==> src/rtl/demux_route_pkg.sv <==
// demux_route_pkg
// Shared types and helpers for the 1:8 demux routing controller.
//   route_state_t : controller FSM state (IDLE / SEND)
//   NCH, SEL_W    : channel count and select width
//   onehot8()     : select value to one-hot channel mask
package demux_route_pkg;

    typedef enum logic [0:0] {IDLE = 1'b0, SEND = 1'b1} route_state_t;

    localparam int NCH   = 8;
    localparam int SEL_W = 3;

    function automatic logic [NCH-1:0] onehot8(input logic [SEL_W-1:0] sel);
        logic [NCH-1:0] v;
        v      = '0;
        v[sel] = 1'b1;
        return v;
    endfunction

endpackage

==> src/rtl/demux_route_wait_cnt.sv <==
// demux_route_wait_cnt
// Counts SEND cycles spent waiting on a channel and flags the cycle on which
// the wait budget is exhausted.
// Ports:
//   clk, rst_n : clock, asynchronous active-low reset
//   clr        : restart the count (new beat accepted); wins over inc
//   inc        : one more cycle waited without completion
//   expire     : count has reached TIMEOUT-1, i.e. this is the last allowed cycle
module demux_route_wait_cnt #(
    parameter int TIMEOUT = 16
) (
    input  logic clk,
    input  logic rst_n,
    input  logic clr,
    input  logic inc,
    output logic expire
);

    logic [7:0] cnt;

    always_ff @(posedge clk or negedge rst_n) begin
        if (!rst_n) begin
            cnt <= '0;
        end else if (clr) begin
            cnt <= '0;
        end else if (inc) begin
            cnt <= cnt + 8'd1;
        end
    end

    assign expire = (cnt == 8'(TIMEOUT - 1));

endmodule

==> src/rtl/demux_route_ctrl.sv <==
// demux_route_ctrl
// Sequences a 1:8 demultiplexer: accepts (data, dest) beats on a valid/ready
// input, holds each beat on sel/en/out_data until the addressed channel takes
// it, and drops beats aimed at disabled (or, optionally, stalled) channels.
// Build option: define DEMUX_ROUTE_TIMEOUT_EN to drop beats that wait TIMEOUT
// SEND cycles; without it SEND waits indefinitely on out_ready.
// Ports:
//   clk, rst_n          : clock, asynchronous active-low reset
//   in_valid/in_ready   : upstream handshake, in_data/in_dest sampled on accept
//   ch_en               : per-channel enable mask
//   out_ready           : per-channel downstream ready
//   sel, en, out_data   : demux controls and data
//   out_valid           : one-hot valid, en << sel
//   drop, drop_cnt      : dropped-beat pulse and saturating count
module demux_route_ctrl
    import demux_route_pkg::*;
#(
    parameter int DATA_W  = 8,
    parameter int TIMEOUT = 16
) (
    input  logic              clk,
    input  logic              rst_n,
    input  logic              in_valid,
    output logic              in_ready,
    input  logic [DATA_W-1:0] in_data,
    input  logic [2:0]        in_dest,
    input  logic [7:0]        ch_en,
    input  logic [7:0]        out_ready,
    output logic [2:0]        sel,
    output logic              en,
    output logic [DATA_W-1:0] out_data,
    output logic [7:0]        out_valid,
    output logic              drop,
    output logic [7:0]        drop_cnt
);

    if (TIMEOUT < 2 || TIMEOUT > 255) begin : g_bad_timeout
        $error("demux_route_ctrl: TIMEOUT must be within 2..255");
    end

    function automatic logic [7:0] sat_inc(input logic [7:0] v);
        return (v == 8'hFF) ? v : v + 8'd1;
    endfunction

    route_state_t state;
    logic         in_send;
    logic         complete;
    logic         chan_off;
    logic         timed_out;
    logic         drop_now;
    logic         accept;

    assign in_send  = (state == SEND);
    assign complete = in_send & out_ready[sel] & ch_en[sel];
    assign chan_off = in_send & ~ch_en[sel];

`ifdef DEMUX_ROUTE_TIMEOUT_EN
    logic expire;

    demux_route_wait_cnt #(
        .TIMEOUT (TIMEOUT)
    ) u_wait_cnt (
        .clk    (clk),
        .rst_n  (rst_n),
        .clr    (accept),
        .inc    (in_send & ~complete),
        .expire (expire)
    );

    // Completion in the expiry cycle wins: only an unfinished wait times out.
    assign timed_out = in_send & ~complete & expire;
`else
    assign timed_out = 1'b0;
`endif

    // chan_off already implies no completion, so at most one drop per cycle.
    assign drop_now = chan_off | timed_out;

    // Ready mid-SEND only on completion, giving 1 beat/cycle streaming.
    assign in_ready = ~in_send | complete;
    assign accept   = in_valid & in_ready;

    always_ff @(posedge clk or negedge rst_n) begin
        if (!rst_n) begin
            state    <= IDLE;
            sel      <= '0;
            out_data <= '0;
            drop     <= 1'b0;
            drop_cnt <= '0;
        end else begin
            drop <= drop_now;
            if (drop_now) begin
                drop_cnt <= sat_inc(drop_cnt);
            end
            // sel/out_data load only on accept so sel never moves between beats.
            if (accept) begin
                state    <= SEND;
                sel      <= in_dest;
                out_data <= in_data;
            end else if (complete || drop_now) begin
                state <= IDLE;
            end
        end
    end

    assign en        = in_send;
    assign out_valid = in_send ? onehot8(sel) : 8'h00;

endmodule

==> config.mk <==
export PLATFORM = ihp-sg13g2
export DESIGN_NAME = demux_route_ctrl
export DESIGN_NICKNAME = d
export VERILOG_FILES = /design/src/rtl/demux_route_pkg.sv /design/src/rtl/demux_route_wait_cnt.sv /design/src/rtl/demux_route_ctrl.sv
export SDC_FILE = /design/constraint.sdc
export NUM_CORES = 1
export LEC_CHECK = 0
export BUFFER_PORTS_ARGS = -buffer_cell sg13g2_buf_4
export CORE_UTILIZATION = 50
export CTS_CLUSTER_DIAMETER = 200
export DETAILED_ROUTE_END_ITERATION = 10
export PLACE_DENSITY = 0.84
export SETUP_SLACK_MARGIN = 0.2
export SLEW_MARGIN = 20
export SYNTH_ARGS = -nofsm -noshare
export SYNTH_HDL_FRONTEND = slang
export SYNTH_SLANG_ARGS = --single-unit
==> constraint.sdc <==
create_clock -name clk -period 3.2 [get_ports clk]
set_clock_uncertainty 0.05 [all_clocks]
set_input_delay 0.32 -clock clk [delete_from_list [all_inputs] [get_ports clk]]
set_output_delay 0.32 -clock clk [all_outputs]
set_load 0.05 [all_outputs]
==> results of run 1 <==
==> kinds of logic after synthesis <==
family | share of synthesized area (%)
XOR/XNOR | 2.09
buffers and inverters | 9.07
AND/OR/NAND/NOR | 16.7
multiplexers | 19.4
AO/OA/AOI/OAI | 3.31
flip-flops | 49.4
==> layer usage <==
| metal | wire (um) | up-vias | share of wire [%] | global-route usage [%] |
|---|---|---|---|---|
| Metal1 | - | 496 | - | - |
| Metal2 | 2310 | 375 | 54 | 16.1 |
| Metal3 | 1940 | 8 | 45 | 10.2 |
| Metal4 | 34 | 0 | 0.79 | 0.152 |
| Metal5 | 0 | - | 0 | 0 |
==> registers in the layout (all words and copies together) (netlist names) <==
name,flops
en,1
drop_cnt,8
drop,1
sel,3
out_data,8
==> how the worst max path moves through the flow <==
stage,depth (start not counted),slack (ps),startpoint,end
2_1_floorplan,6,1520,sel[1],in_ready
6_report,7,1330,sel[1],in_ready
5_1_grt,7,1160,sel[1],in_ready
3_3_place_gp,8,1480,sel[1],out_data[4]
3_5_place_dp,8,1400,sel[1],out_data[5]
4_1_cts,7,1320,sel[1],in_ready
==> metrics by stage <==
stage	utilization, %	hold slack (ps)	instances	setup slack (ps)	total power (uW)
CTS	74.9	237	167	1320	1420
finish	74.9	239	167	1330	1410
global placement	73.3	247	159	1480	1330
global route	74.9	241	167	1160	1490
floorplan	-	367	97	1520	1160
detailed placement	73.3	250	159	1400	1340
==> worst reg2reg max path, stage by stage (launching register included) <==
cell and delay (ps):
dfrbpq_1 210, buf_1 170, buf_1 190, mux2_1 150, a221oi_1 100, nor4_2 190, nand3b_1 240, buf_1 230
mux2_1 170
==> report_power, final <==
part	total [uW]	switching (uW)	internal (uW)
Combinational	747	424	322
Clock	88.3	54.3	34.0
Sequential	577	60.9	516
==> placed cells by master (no fill, tap or decap), drive strengths merged <==
cell type / netlist / routed
a21o: 1 / 1
a21oi: 2 / 2
a221oi: 2 / 2
and3: 1 / 1
and4: 2 / 2
buf: 4 / 71
dfrbpq: 21 / 21
inv: 5 / 8
mux2: 20 / 20
mux4: 1 / 1
nand2: 8 / 8
nand2b: 3 / 3
nand3: 2 / 2
nand3b: 1 / 1
nand4: 1 / 1
nor2: 6 / 6
nor2b: 2 / 2
nor3: 7 / 7
nor4: 1 / 1
o21ai: 1 / 1
or2: 3 / 3
xnor2: 3 / 3
==> cell type report <==
cell class                 count  area (sq um)
multi-input combinational     67           864
clock buffer                   5          45.4
clock inverter                 3          16.3
timing repair buffer          66           907
inverter                       5          29.0
fill                         148           971
sequential                    21          1030
==> results summary, run 1 <==
The path class of the tightest hold or removal check is in2reg. The maximum number of pins on one net before global-route repair is 9. The total overflow left after global routing is 0. The number of nets handed over by synthesis was 127. Measured in cells, the most critical reg-to-reg path has a length of 8. STA puts the critical path data required time at 2830 ps. For this floorplan the total number of well-tap instances is 0. The number of gates resized after CTS was 0.

The final layout contains 196 nets. The congestion estimate from routability-driven global placement came to 0.577. In this run the most critical hold path is launched from in_valid. For this run, design rule violations remaining after detail routing come to 0. The cell count of the worst hold path came out at 3.

The number of clock sinks is 21. In the post-synthesis netlist, the cell with the most instances is dfrbpq_1. The register-to-register setup slack came out at 1380 ps. The number of buffer and inverter instances along the worst setup path came out at 3. The total of endpoints with negative setup slack in the final report came out at 0. The upper clock frequency limit came out at 0.535 GHz. The count of boundary I/O pins is 60.

The routed wire length came out at 4290 um. The post-CTS setup-driven buffer insertion count came out at 0. The number of diodes is 0. The quantity of hold-fixing buffers added after cts came out at 0. The overall via count from detail_route is 879. The portion of the clock cycle consumed by the worst path in the final layout came out at 58.4%. The number of antenna violations at the first check in global routing is 0. By instance count, the cell type seen most on the critical path is buf_1. The fraction of layout instances using a drive strength above 1 came out at 41.3%.

The number of antenna-violating nets in the routed design came out at 0. The initial core utilization is 53.9%. Compared with the post-synthesis result, the final layout area differs by 38.9%. The final routed wire length divided by cell count is 25.7 um.

The endpoint of the worst register-to-register path is out_data[5]. Among all flip-flop cells after synthesis, the most frequent one is dfrbpq_1. Setup repair after global routing left no endpoint under its margin. The max-fanout violation count came out at 0. The top cell type's share of synthesized area is 49.4%. TritonCTS built the clock tree. The all-layer global routing usage is 6.43%.

The power density of the placed cells is 489 mW/mm^2. The number of pins exceeding their max-slew limit in the final report is 0. The cell area that synthesis handed to floorplanning was 0.00208 sq mm. The critical path data arrival time is 1500 ps. The number of buffers added by the clock tree synthesis step came out at 5. The number of buffer cells added on primary ports is 59. Walking the worst path, the cells encountered are buf_1 > buf_1 > mux2_1 > a221oi_1 > nor4_2 > nor2b_1 > buf_4. After synthesis, the most frequently instantiated cells are 21 x dfrbpq_1, 19 x mux2_1, 8 x nand2_1. STA classifies the critical path startpoint as a flop.

The standard-cell row count is 16. The static leakage came out at 0.0915 uW. The run finished with clean final reports. The area of the die is 0.00990 sq mm. The clock insertion delay at the later pin of the skew report came out at 190 ps. The dominant delay contributor by cell family on the critical path is buffers and inverters. The CTS H-tree depth is 2.

The first global-routing pass estimated 6700 um of wire. The die is 99.5 um tall. The end point of the worst hold path is en. STA classifies the critical path endpoint as an output port. The area of the placeable core is 0.00386 sq mm. The startpoint identified for the worst register-to-register timing path is sel[1].

At the pin with the least slew margin, the transition time is 222 ps. The cell count after synthesis is 97. After synthesis the netlist holds a flip-flop and latch count of 21. The number of max-cap violations is 0. The worst vdd rail ir drop is 4.54 mV. Synthesis instantiated 27 different standard cells from the library. Clock-pin slew was measured on the worst setup and hold paths at 70 ps. The first-pass detailed-route iteration total is 6. The overall die width is 99.5 um. The mean area per synthesized cell is 21.5 sq um. The number of global-route vias before repair came out at 935. The HPWL reported at the end of detailed placement came out at 3720 um. The cell with the biggest individual delay on the critical path is dfrbpq_1. In this run the worst path has a maximum fanout of 8.

The minimum period implied by the final worst setup slack is 1870 ps. The leading area contributor after synthesis is dfrbpq_1. The detailed router finished its first iteration with 61 violations. After routing, the total negative slack on setup checks comes to 0 ps. The buffer levels on the longest clock path came out at 2. Summing all non-filler instances in the final layout gives an area of 0.00289 sq mm.

The count of warnings emitted by yosys came out at 1. The sequential share of the synthesized area came out at 49.4%. Summing all placed instances gives a cell area of 0.00283 sq mm. The root buffer cell chosen for the clock tree is buf_2.

By area the synthesized netlist is led by dfrbpq_1 49%, mux2_1 17%, buf_16 6.5%, nor3_1 3.1%, nand2_1 2.8%. The normalized max-slew margin came out at 91.2%. The number of vias per cell is 5.26. The largest incremental delay on the critical path came out at 210 ps. By startpoint and endpoint, the worst setup path is classified as reg2out. The hold violation total from the final report is 0.
Note: power is estimated with default switching activity, not from simulation.
==> run 2, diff against run 1 <==
--- a/config.mk
+++ b/config.mk
@@ -6,10 +6,10 @@
 export NUM_CORES = 1
 export LEC_CHECK = 0
 export BUFFER_PORTS_ARGS = -buffer_cell sg13g2_buf_4
-export CORE_UTILIZATION = 50
+export CORE_UTILIZATION = 48
 export CTS_CLUSTER_DIAMETER = 200
 export DETAILED_ROUTE_END_ITERATION = 10
-export PLACE_DENSITY = 0.84
+export PLACE_DENSITY = 0.81
 export SETUP_SLACK_MARGIN = 0.2
 export SLEW_MARGIN = 20
 export SYNTH_ARGS = -nofsm -noshare
==> constraint.sdc (replaced) <==
create_clock -name clk -period 1.82 [get_ports clk]
set_clock_uncertainty 0.05 [all_clocks]
set_input_delay 0.182 -clock clk [delete_from_list [all_inputs] [get_ports clk]]
set_output_delay 0.182 -clock clk [all_outputs]
set_load 0.05 [all_outputs]
==> results summary, run 2 (synthesis results as in run 1) <==
Outcome: finished clean (unchanged). The final total power came out at 2530 uW (was 1410 uW). The number of max-cap violations is 0 (unchanged).

Most used cells in the layout excluding fill and tap cells: 60 x buf_4, 20 x dfrbpq_1, 19 x mux2_1 (was 59 x buf_4, 21 x dfrbpq_1, 19 x mux2_1). The routed length on Metal2 came to 2460 um (was 2310 um). The HPWL reported at the end of detailed placement is 3910 um (was 3720 um). The number of nets in the final layout came to 199 (was 196). The number of diodes came out at 0 (unchanged). The power density of the placed cells is 865 mW/mm^2 (was 489 mW/mm^2). The number of antenna violations at the first check in global routing is 0 (unchanged). The number of clock sinks came out at 21 (unchanged). The pre-CTS worst setup slack came out at 259 ps (was 1400 ps). The max-fanout violation count came out at 0 (unchanged). The slack of the critical path is 299 ps (was 1330 ps).

The worst path required time is 1590 ps (was 2830 ps). The area of the die is 0.0102 sq mm (was 0.00990 sq mm). The number of vias per cell came to 5.68 (was 5.26). The Metal3 layer wire length in the routed design is 1980 um (was 1940 um). The routed wire length is 4570 um (was 4290 um). The register-to-register setup slack is 390 ps (was 1380 ps). The worst hold-check path type is in2async (was in2reg). The startpoint-to-endpoint class of the critical path is reg2out (unchanged). The aggregate global routing overflow is 0 (unchanged).

The most frequent standard cell in the layout excluding fill and tap cells is buf_4 (unchanged). The clock tree from TritonCTS is built (unchanged). The buffer levels on the longest clock path is 2 (unchanged).

The minimum period implied by the final worst setup slack came out at 1520 ps. The final routed wire length divided by cell count is 26.9 um (was 25.7 um). The number of buffers added by the clock tree synthesis step came out at 5 (unchanged). The normalized max-slew margin is 91.2% (about the same). The worst vdd rail ir drop came out at 5.30 mV (was 4.54 mV). The kind of end point of the critical path is an output port (unchanged). The detailed-route DRC error count came out at 0 (unchanged). The master cell of the clock root buffer is buf_2 (unchanged).

The area of the placeable core is 0.00419 sq mm (was 0.00386 sq mm). The inserted tap cell count is 0 (unchanged). The number of violations reported at the end of detailed-routing iteration 0 is 86 (was 61).

The CTS H-tree depth came out at 2 (unchanged). The total non-filler cell area in the finished layout is 0.00292 sq mm (was 0.00289 sq mm). The clock insertion delay at the later pin of the skew report was 200 ps (was 190 ps).

The Metal4 wire length came out at 123 um (was 34 um). The count of boundary I/O pins is 60 (unchanged). Static timing analysis puts the maximum clock frequency at 0.658 GHz. The final estimated routing congestion in global placement came out at 0.586 (was 0.577). The type of element launching the critical path is a flop (unchanged). The transition time of the tightest slew-check pin is 219 ps (was 222 ps). The static leakage came out at 0.105 uW (was 0.0915 uW). The overall die width is 101 um (was 99.5 um). Biggest regs: drop_cnt x8, out_data x8, sel x3 (unchanged). The number of antenna-violating nets in the routed design was 0 (unchanged). The overall via count from detail_route came out at 965 (was 879). The endpoint of the worst register-to-register path is out_data[4] (was out_data[5]).

The number of buffer cells added on primary ports came to 59 (unchanged). The first-pass detailed-route iteration total came out at 4 (was 6). The final sum of negative setup slack came out at 0 ps (unchanged). The maximum number of pins on one net before global-route repair is 9 (unchanged). The highest net fanout along the worst path came out at 8 (unchanged).

The quantity of hold-fixing buffers added after cts is 0 (unchanged). The clock transition at the registers of the reported paths came out at 70 ps (about the same). The portion of the clock cycle consumed by the worst path in the final layout is 83.5%. The all-layer global routing usage is 6.56% (was 6.43%). The number of global-route vias before repair was 1040 (was 935). The total of endpoints with negative setup slack in the final report came out at 0 (unchanged). Unrepaired setup endpoints after global routing: true (was false).

The wire length of the first global-routing pass is 7210 um (was 6700 um). The hold violation total from the final report came to 0 (unchanged). The layout-stage area growth over the synthesis result is 40.5% (was 38.9%). The critical path data arrival time was 1290 ps (was 1500 ps).

The initial core utilization came out at 49.6% (was 53.9%). The standard-cell row count came to 17 (was 16). The instance area at placement is 0.00284 sq mm (was 0.00283 sq mm). The launching point of the worst reg2reg path was sel[1] (unchanged). The number of pins exceeding their max-slew limit in the final report came out at 0 (unchanged). The count of cells along the worst register-to-register path came out at 7 (was 8). The fraction of layout instances using a drive strength above 1 came out at 42.9% (was 41.3%).

The vertical die dimension came out at 101 um (was 99.5 um).
[run 2: through the flow]
stage / std cells / hold WS, ps / utilization [%]
4_1_cts: 168 / 92.0 / 69.2
5_1_grt: 170 / 77.8 / 69.7
3_3_place_gp: 160 / 245 / 67.6
6_report: 170 / 97.7 / 69.7
2_1_floorplan: 97 / 229 / -
3_5_place_dp: 160 / 249 / 67.6
[run 2: routing by layer]
layer / share of wire (%) / up-vias / track usage, %
Metal1: - / 502 / -
Metal2: 54 / 442 / 17.5
Metal3: 43 / 21 / 9.55
Metal4: 2.7 / 0 / 0.333
Metal5: 0 / - / 0
[run 2: cell type report]
class / count / area (sq um)
clock inverters: 3 / 16.3
fillers: 197 / 1270
inverters: 5 / 29.0
flip-flops and latches: 21 / 1030
multi-input cells: 67 / 864
repair buffers: 69 / 940
clock buffers: 5 / 45.4
[run 2: worst max path at each step]
stage / from / to / slack [ps] / cells past startpoint
4_1_cts: sel[1] / in_ready / 230 / 7
3_5_place_dp: sel[1] / sel[0] / 260 / 7
6_report: sel[1] / in_ready / 300 / 7
3_3_place_gp: sel[1] / drop_cnt[3] / 300 / 7
2_1_floorplan: sel[1] / in_ready / 270 / 6
5_1_grt: sel[1] / in_ready / 200 / 7
[run 2: repair_timing]
action	CTS	global route
endpoints found under the hold margin	0	0
gates resized for setup	2	2
pin swaps	0	1
setup buffers	0	2
endpoints found under the setup margin	1	9
[run 2: power breakdown]
group          total (uW)  internal, uW  switching [uW]
logic                1340           588             752
clock network         160          59.8            99.8
registers            1030           909             121
total                2530          1560             972
[run 2: worst max-delay path: stages, from the launching register on]
cell and delay, ps:
dfrbpq_2 230, buf_2 120, mux2_1 160, mux4_1 220, nor2_2 80, buf_4 130, nor2b_1 40, buf_4 100
==> run 3, diff against run 2 <==
--- a/config.mk
+++ b/config.mk
@@ -6,10 +6,11 @@
 export NUM_CORES = 1
 export LEC_CHECK = 0
 export BUFFER_PORTS_ARGS = -buffer_cell sg13g2_buf_4
-export CORE_UTILIZATION = 48
+export CORE_ASPECT_RATIO = 1.25
+export CORE_UTILIZATION = 43
 export CTS_CLUSTER_DIAMETER = 200
 export DETAILED_ROUTE_END_ITERATION = 10
-export PLACE_DENSITY = 0.81
+export PLACE_DENSITY = 0.77
 export SETUP_SLACK_MARGIN = 0.2
 export SLEW_MARGIN = 20
 export SYNTH_ARGS = -nofsm -noshare
==> constraint.sdc (replaced) <==
create_clock -name clk -period 1.3 [get_ports clk]
set_clock_uncertainty 0.05 [all_clocks]
set_input_delay 0.13 -clock clk [delete_from_list [all_inputs] [get_ports clk]]
set_output_delay 0.13 -clock clk [all_outputs]
set_load 0.05 [all_outputs]
==> results summary, run 3 (synthesis results as in run 1) <==
The cell with the biggest individual delay on the critical path is dfrbpq_2 (unchanged). The highest net fanout along the worst path is 5 (was 8). The capturing element of the worst setup path is in_ready (unchanged). The power density of the placed cells came out at 1240 mW/mm^2 (was 865 mW/mm^2). The hold violation total from the final report is 0 (unchanged). The number of buffers added by the clock tree synthesis step is 5 (unchanged).

The aggregate global routing overflow came to 0 (unchanged). The overall die width is 97.2 um (was 101 um). The final reports fail on negative setup slack. The buffer levels on the longest clock path came out at 2 (unchanged). The pre-CTS worst setup slack came out at -75.5 ps (was 259 ps). The count of boundary I/O pins came out at 60 (unchanged). The number of antenna violations at the first check in global routing came out at 0 (unchanged). The kind of end point of the critical path is an output port (unchanged). The startpoint-to-endpoint class of the critical path is reg2out (unchanged).

The type of element launching the critical path was a flop (unchanged). The vertical die dimension is 113 um (was 101 um). The CTS H-tree depth is 2 (unchanged).

The wire length of the first global-routing pass came out at 7620 um (was 7210 um). The number of nets in the final layout came to 210 (was 199). The clock transition at the registers of the reported paths was 40 ps (was 70 ps). The count of cells along the worst register-to-register path came to 8 (was 7). The upper clock frequency limit is 0.720 GHz. The largest incremental delay on the critical path is 210 ps (was 230 ps). The number of diodes came out at 0 (unchanged). The standard-cell row count is 20 (was 17). The instance count after placement with tap cells included came to 163 (was 160). The count of placed standard cells in the final layout, fillers left out came to 181 (was 170). The number of max-cap violations is 0 (unchanged).

The number of fill cells in the layout is 215 (was 197). The fraction of layout instances using a drive strength above 1 came out at 54.7% (was 42.9%). The worst hold slack after final layout is 71.2 ps (was 97.7 ps).

The first-pass detailed-route iteration total was 4 (unchanged). Most used cells in the layout excluding fill and tap cells: 55 x buf_4, 20 x dfrbpq_1, 19 x mux2_1 (was 60 x buf_4, 20 x dfrbpq_1, 19 x mux2_1). The slack of the critical path was -88.4 ps (was 299 ps). The cell with the most instances on the worst path was buf_8 (was buf_4).

The routed wire length is 5000 um (was 4570 um). The instance area at placement came out at 0.00292 sq mm (was 0.00284 sq mm). The quantity of hold-fixing buffers added after cts came out at 0 (unchanged). The critical path data arrival time came out at 1210 ps (was 1290 ps). The dominant delay contributor by cell family on the critical path is simple AND/OR/NAND/NOR gates (was multiplexers). The worst hold-check path type is in2reg (was in2async). CP Cell Sequence: buf_8 > buf_1 > nand2b_1 > a221oi_1 > nor4_2 > nor2b_2 > buf_8 (was buf_2 > mux2_1 > mux4_1 > nor2_2 > buf_4 > nor2b_1 > buf_4).

The HPWL reported at the end of detailed placement came out at 4020 um (was 3910 um). The register-to-register setup slack came to -90 ps (was 390 ps). The all-layer global routing usage came out at 6.65% (was 6.56%).

The total non-filler cell area in the finished layout is 0.00327 sq mm (was 0.00292 sq mm). The final total power was 4060 uW (was 2530 uW). The most frequent standard cell in the layout excluding fill and tap cells is buf_4 (unchanged).

The number of global-route vias before repair is 1030 (was 1040). The launching point of the worst reg2reg path is sel[1] (unchanged). The number of buffer and inverter instances along the worst setup path came out at 3 (unchanged). The layout-stage area growth over the synthesis result came out at 57.1% (was 40.5%). The endpoint of the worst register-to-register path is sel[1] (was out_data[4]).

The clock insertion delay at the later pin of the skew report came to 190 ps (was 200 ps). The max-fanout violation count is 0 (unchanged). The inserted tap cell count came out at 0 (unchanged). The clock tree from TritonCTS is built (unchanged). The area of the placeable core is 0.00468 sq mm (was 0.00419 sq mm). The total of endpoints with negative setup slack in the final report is 15 (was 0). The routed design could run at a clock period as short as 1390 ps. The worst vdd rail ir drop is 8.99 mV (was 5.30 mV). The worst path required time came out at 1120 ps (was 1590 ps). Unrepaired setup endpoints after global routing: true (unchanged). Outcome: complete, but fails checks (was finished clean).

The overall via count from detail_route came out at 960 (was 965). The number of pins exceeding their max-slew limit in the final report is 0 (unchanged). The number of buffer cells added on primary ports is 59 (unchanged). The area of the die came out at 0.0110 sq mm (was 0.0102 sq mm). The number of vias per cell came out at 5.30 (was 5.68). Biggest regs: drop_cnt x8, out_data x8, sel x3 (unchanged). The normalized max-slew margin came out at 90.8% (was 91.2%). The critical path launch point was sel[1] (unchanged). The worst path uses 107% of the clock period. The static leakage came out at 0.123 uW (was 0.105 uW). The transition time of the tightest slew-check pin came out at 230 ps (was 219 ps). The master cell of the clock root buffer is buf_4 (was buf_2). The number of violations reported at the end of detailed-routing iteration 0 is 57 (was 86). The initial core utilization came to 44.5% (was 49.6%).

The final estimated routing congestion in global placement came to 0.555 (was 0.586). The number of antenna-violating nets in the routed design is 0 (unchanged). The detailed-route DRC error count came out at 0 (unchanged). The final routed wire length divided by cell count is 27.6 um (was 26.9 um). The number of clock sinks is 21 (unchanged). The critical path depth is 7 (unchanged). The maximum number of pins on one net before global-route repair is 9 (unchanged).
run 3: cell types whose count changed in the layout (fill, tap and decap cells not counted), sizes merged:
| cell | previous run | this run |
|---|---|---|
| buf | 74 | 85 |
run 3: report_power, final:
group	internal, uW	total (uW)	switching, uW
logic	1120	2310	1200
registers	1280	1460	178
clock network	149	293	145
total	2540	4060	1520
run 3: worst min path at each step:
stage / start / to / slack, ps / cells after the start
final: in_valid / en / 70 / 3
after global routing: in_dest[0] / sel[0] / 70 / 2
after CTS: in_valid / en / 60 / 3
after detailed placement: drop_cnt[2] / drop_cnt[2] / 250 / 1
after global placement: drop_cnt[7] / drop_cnt[7] / 250 / 1
after floorplan: rst_n / drop / 180 / 0
run 3: layer usage:
metal	wire length [um]	GRT usage, %	up-vias
Metal5	0	0	-
Metal4	71	0	0
Metal3	1890	8.72	14
Metal2	3040	19.4	419
Metal1	-	-	527
run 3: final cells by class:
| type | count | area, sq um | share of cell area, % |
|---|---|---|---|
| timing repair buffer | 80 | 1170 | 35.7 |
| sequential | 21 | 1030 | 31.5 |
| clock buffer | 5 | 72.6 | 2.22 |
| inverter | 5 | 34.5 | 1.05 |
| multi-input combinational | 67 | 947 | 29.0 |
| clock inverter | 3 | 16.3 | 0.499 |
run 3: worst min-delay path, delay by kind of cell:
| family | cells | cell delay [ps] |
|---|---|---|
| buffers and inverters | 2 | 100 |
| AOI/OAI and AO/OA | 1 | 50 |
run 3: per-stage QoR:
step / utilization, % / setup TNS [ps]
after detailed placement: 62.4 / -608
after global routing: 69.8 / -2680
after floorplan: - / -1410
after CTS: 68.4 / -556
final: 69.8 / -1040
after global placement: 62.4 / -430
run 3: timing repair:
item / 4_1_cts / 5_1_grt
setup buffers: 5 / 5
gates resized for setup: 27 / 8
pin swaps: 12 / 9
setup endpoints to repair: 28 / 31
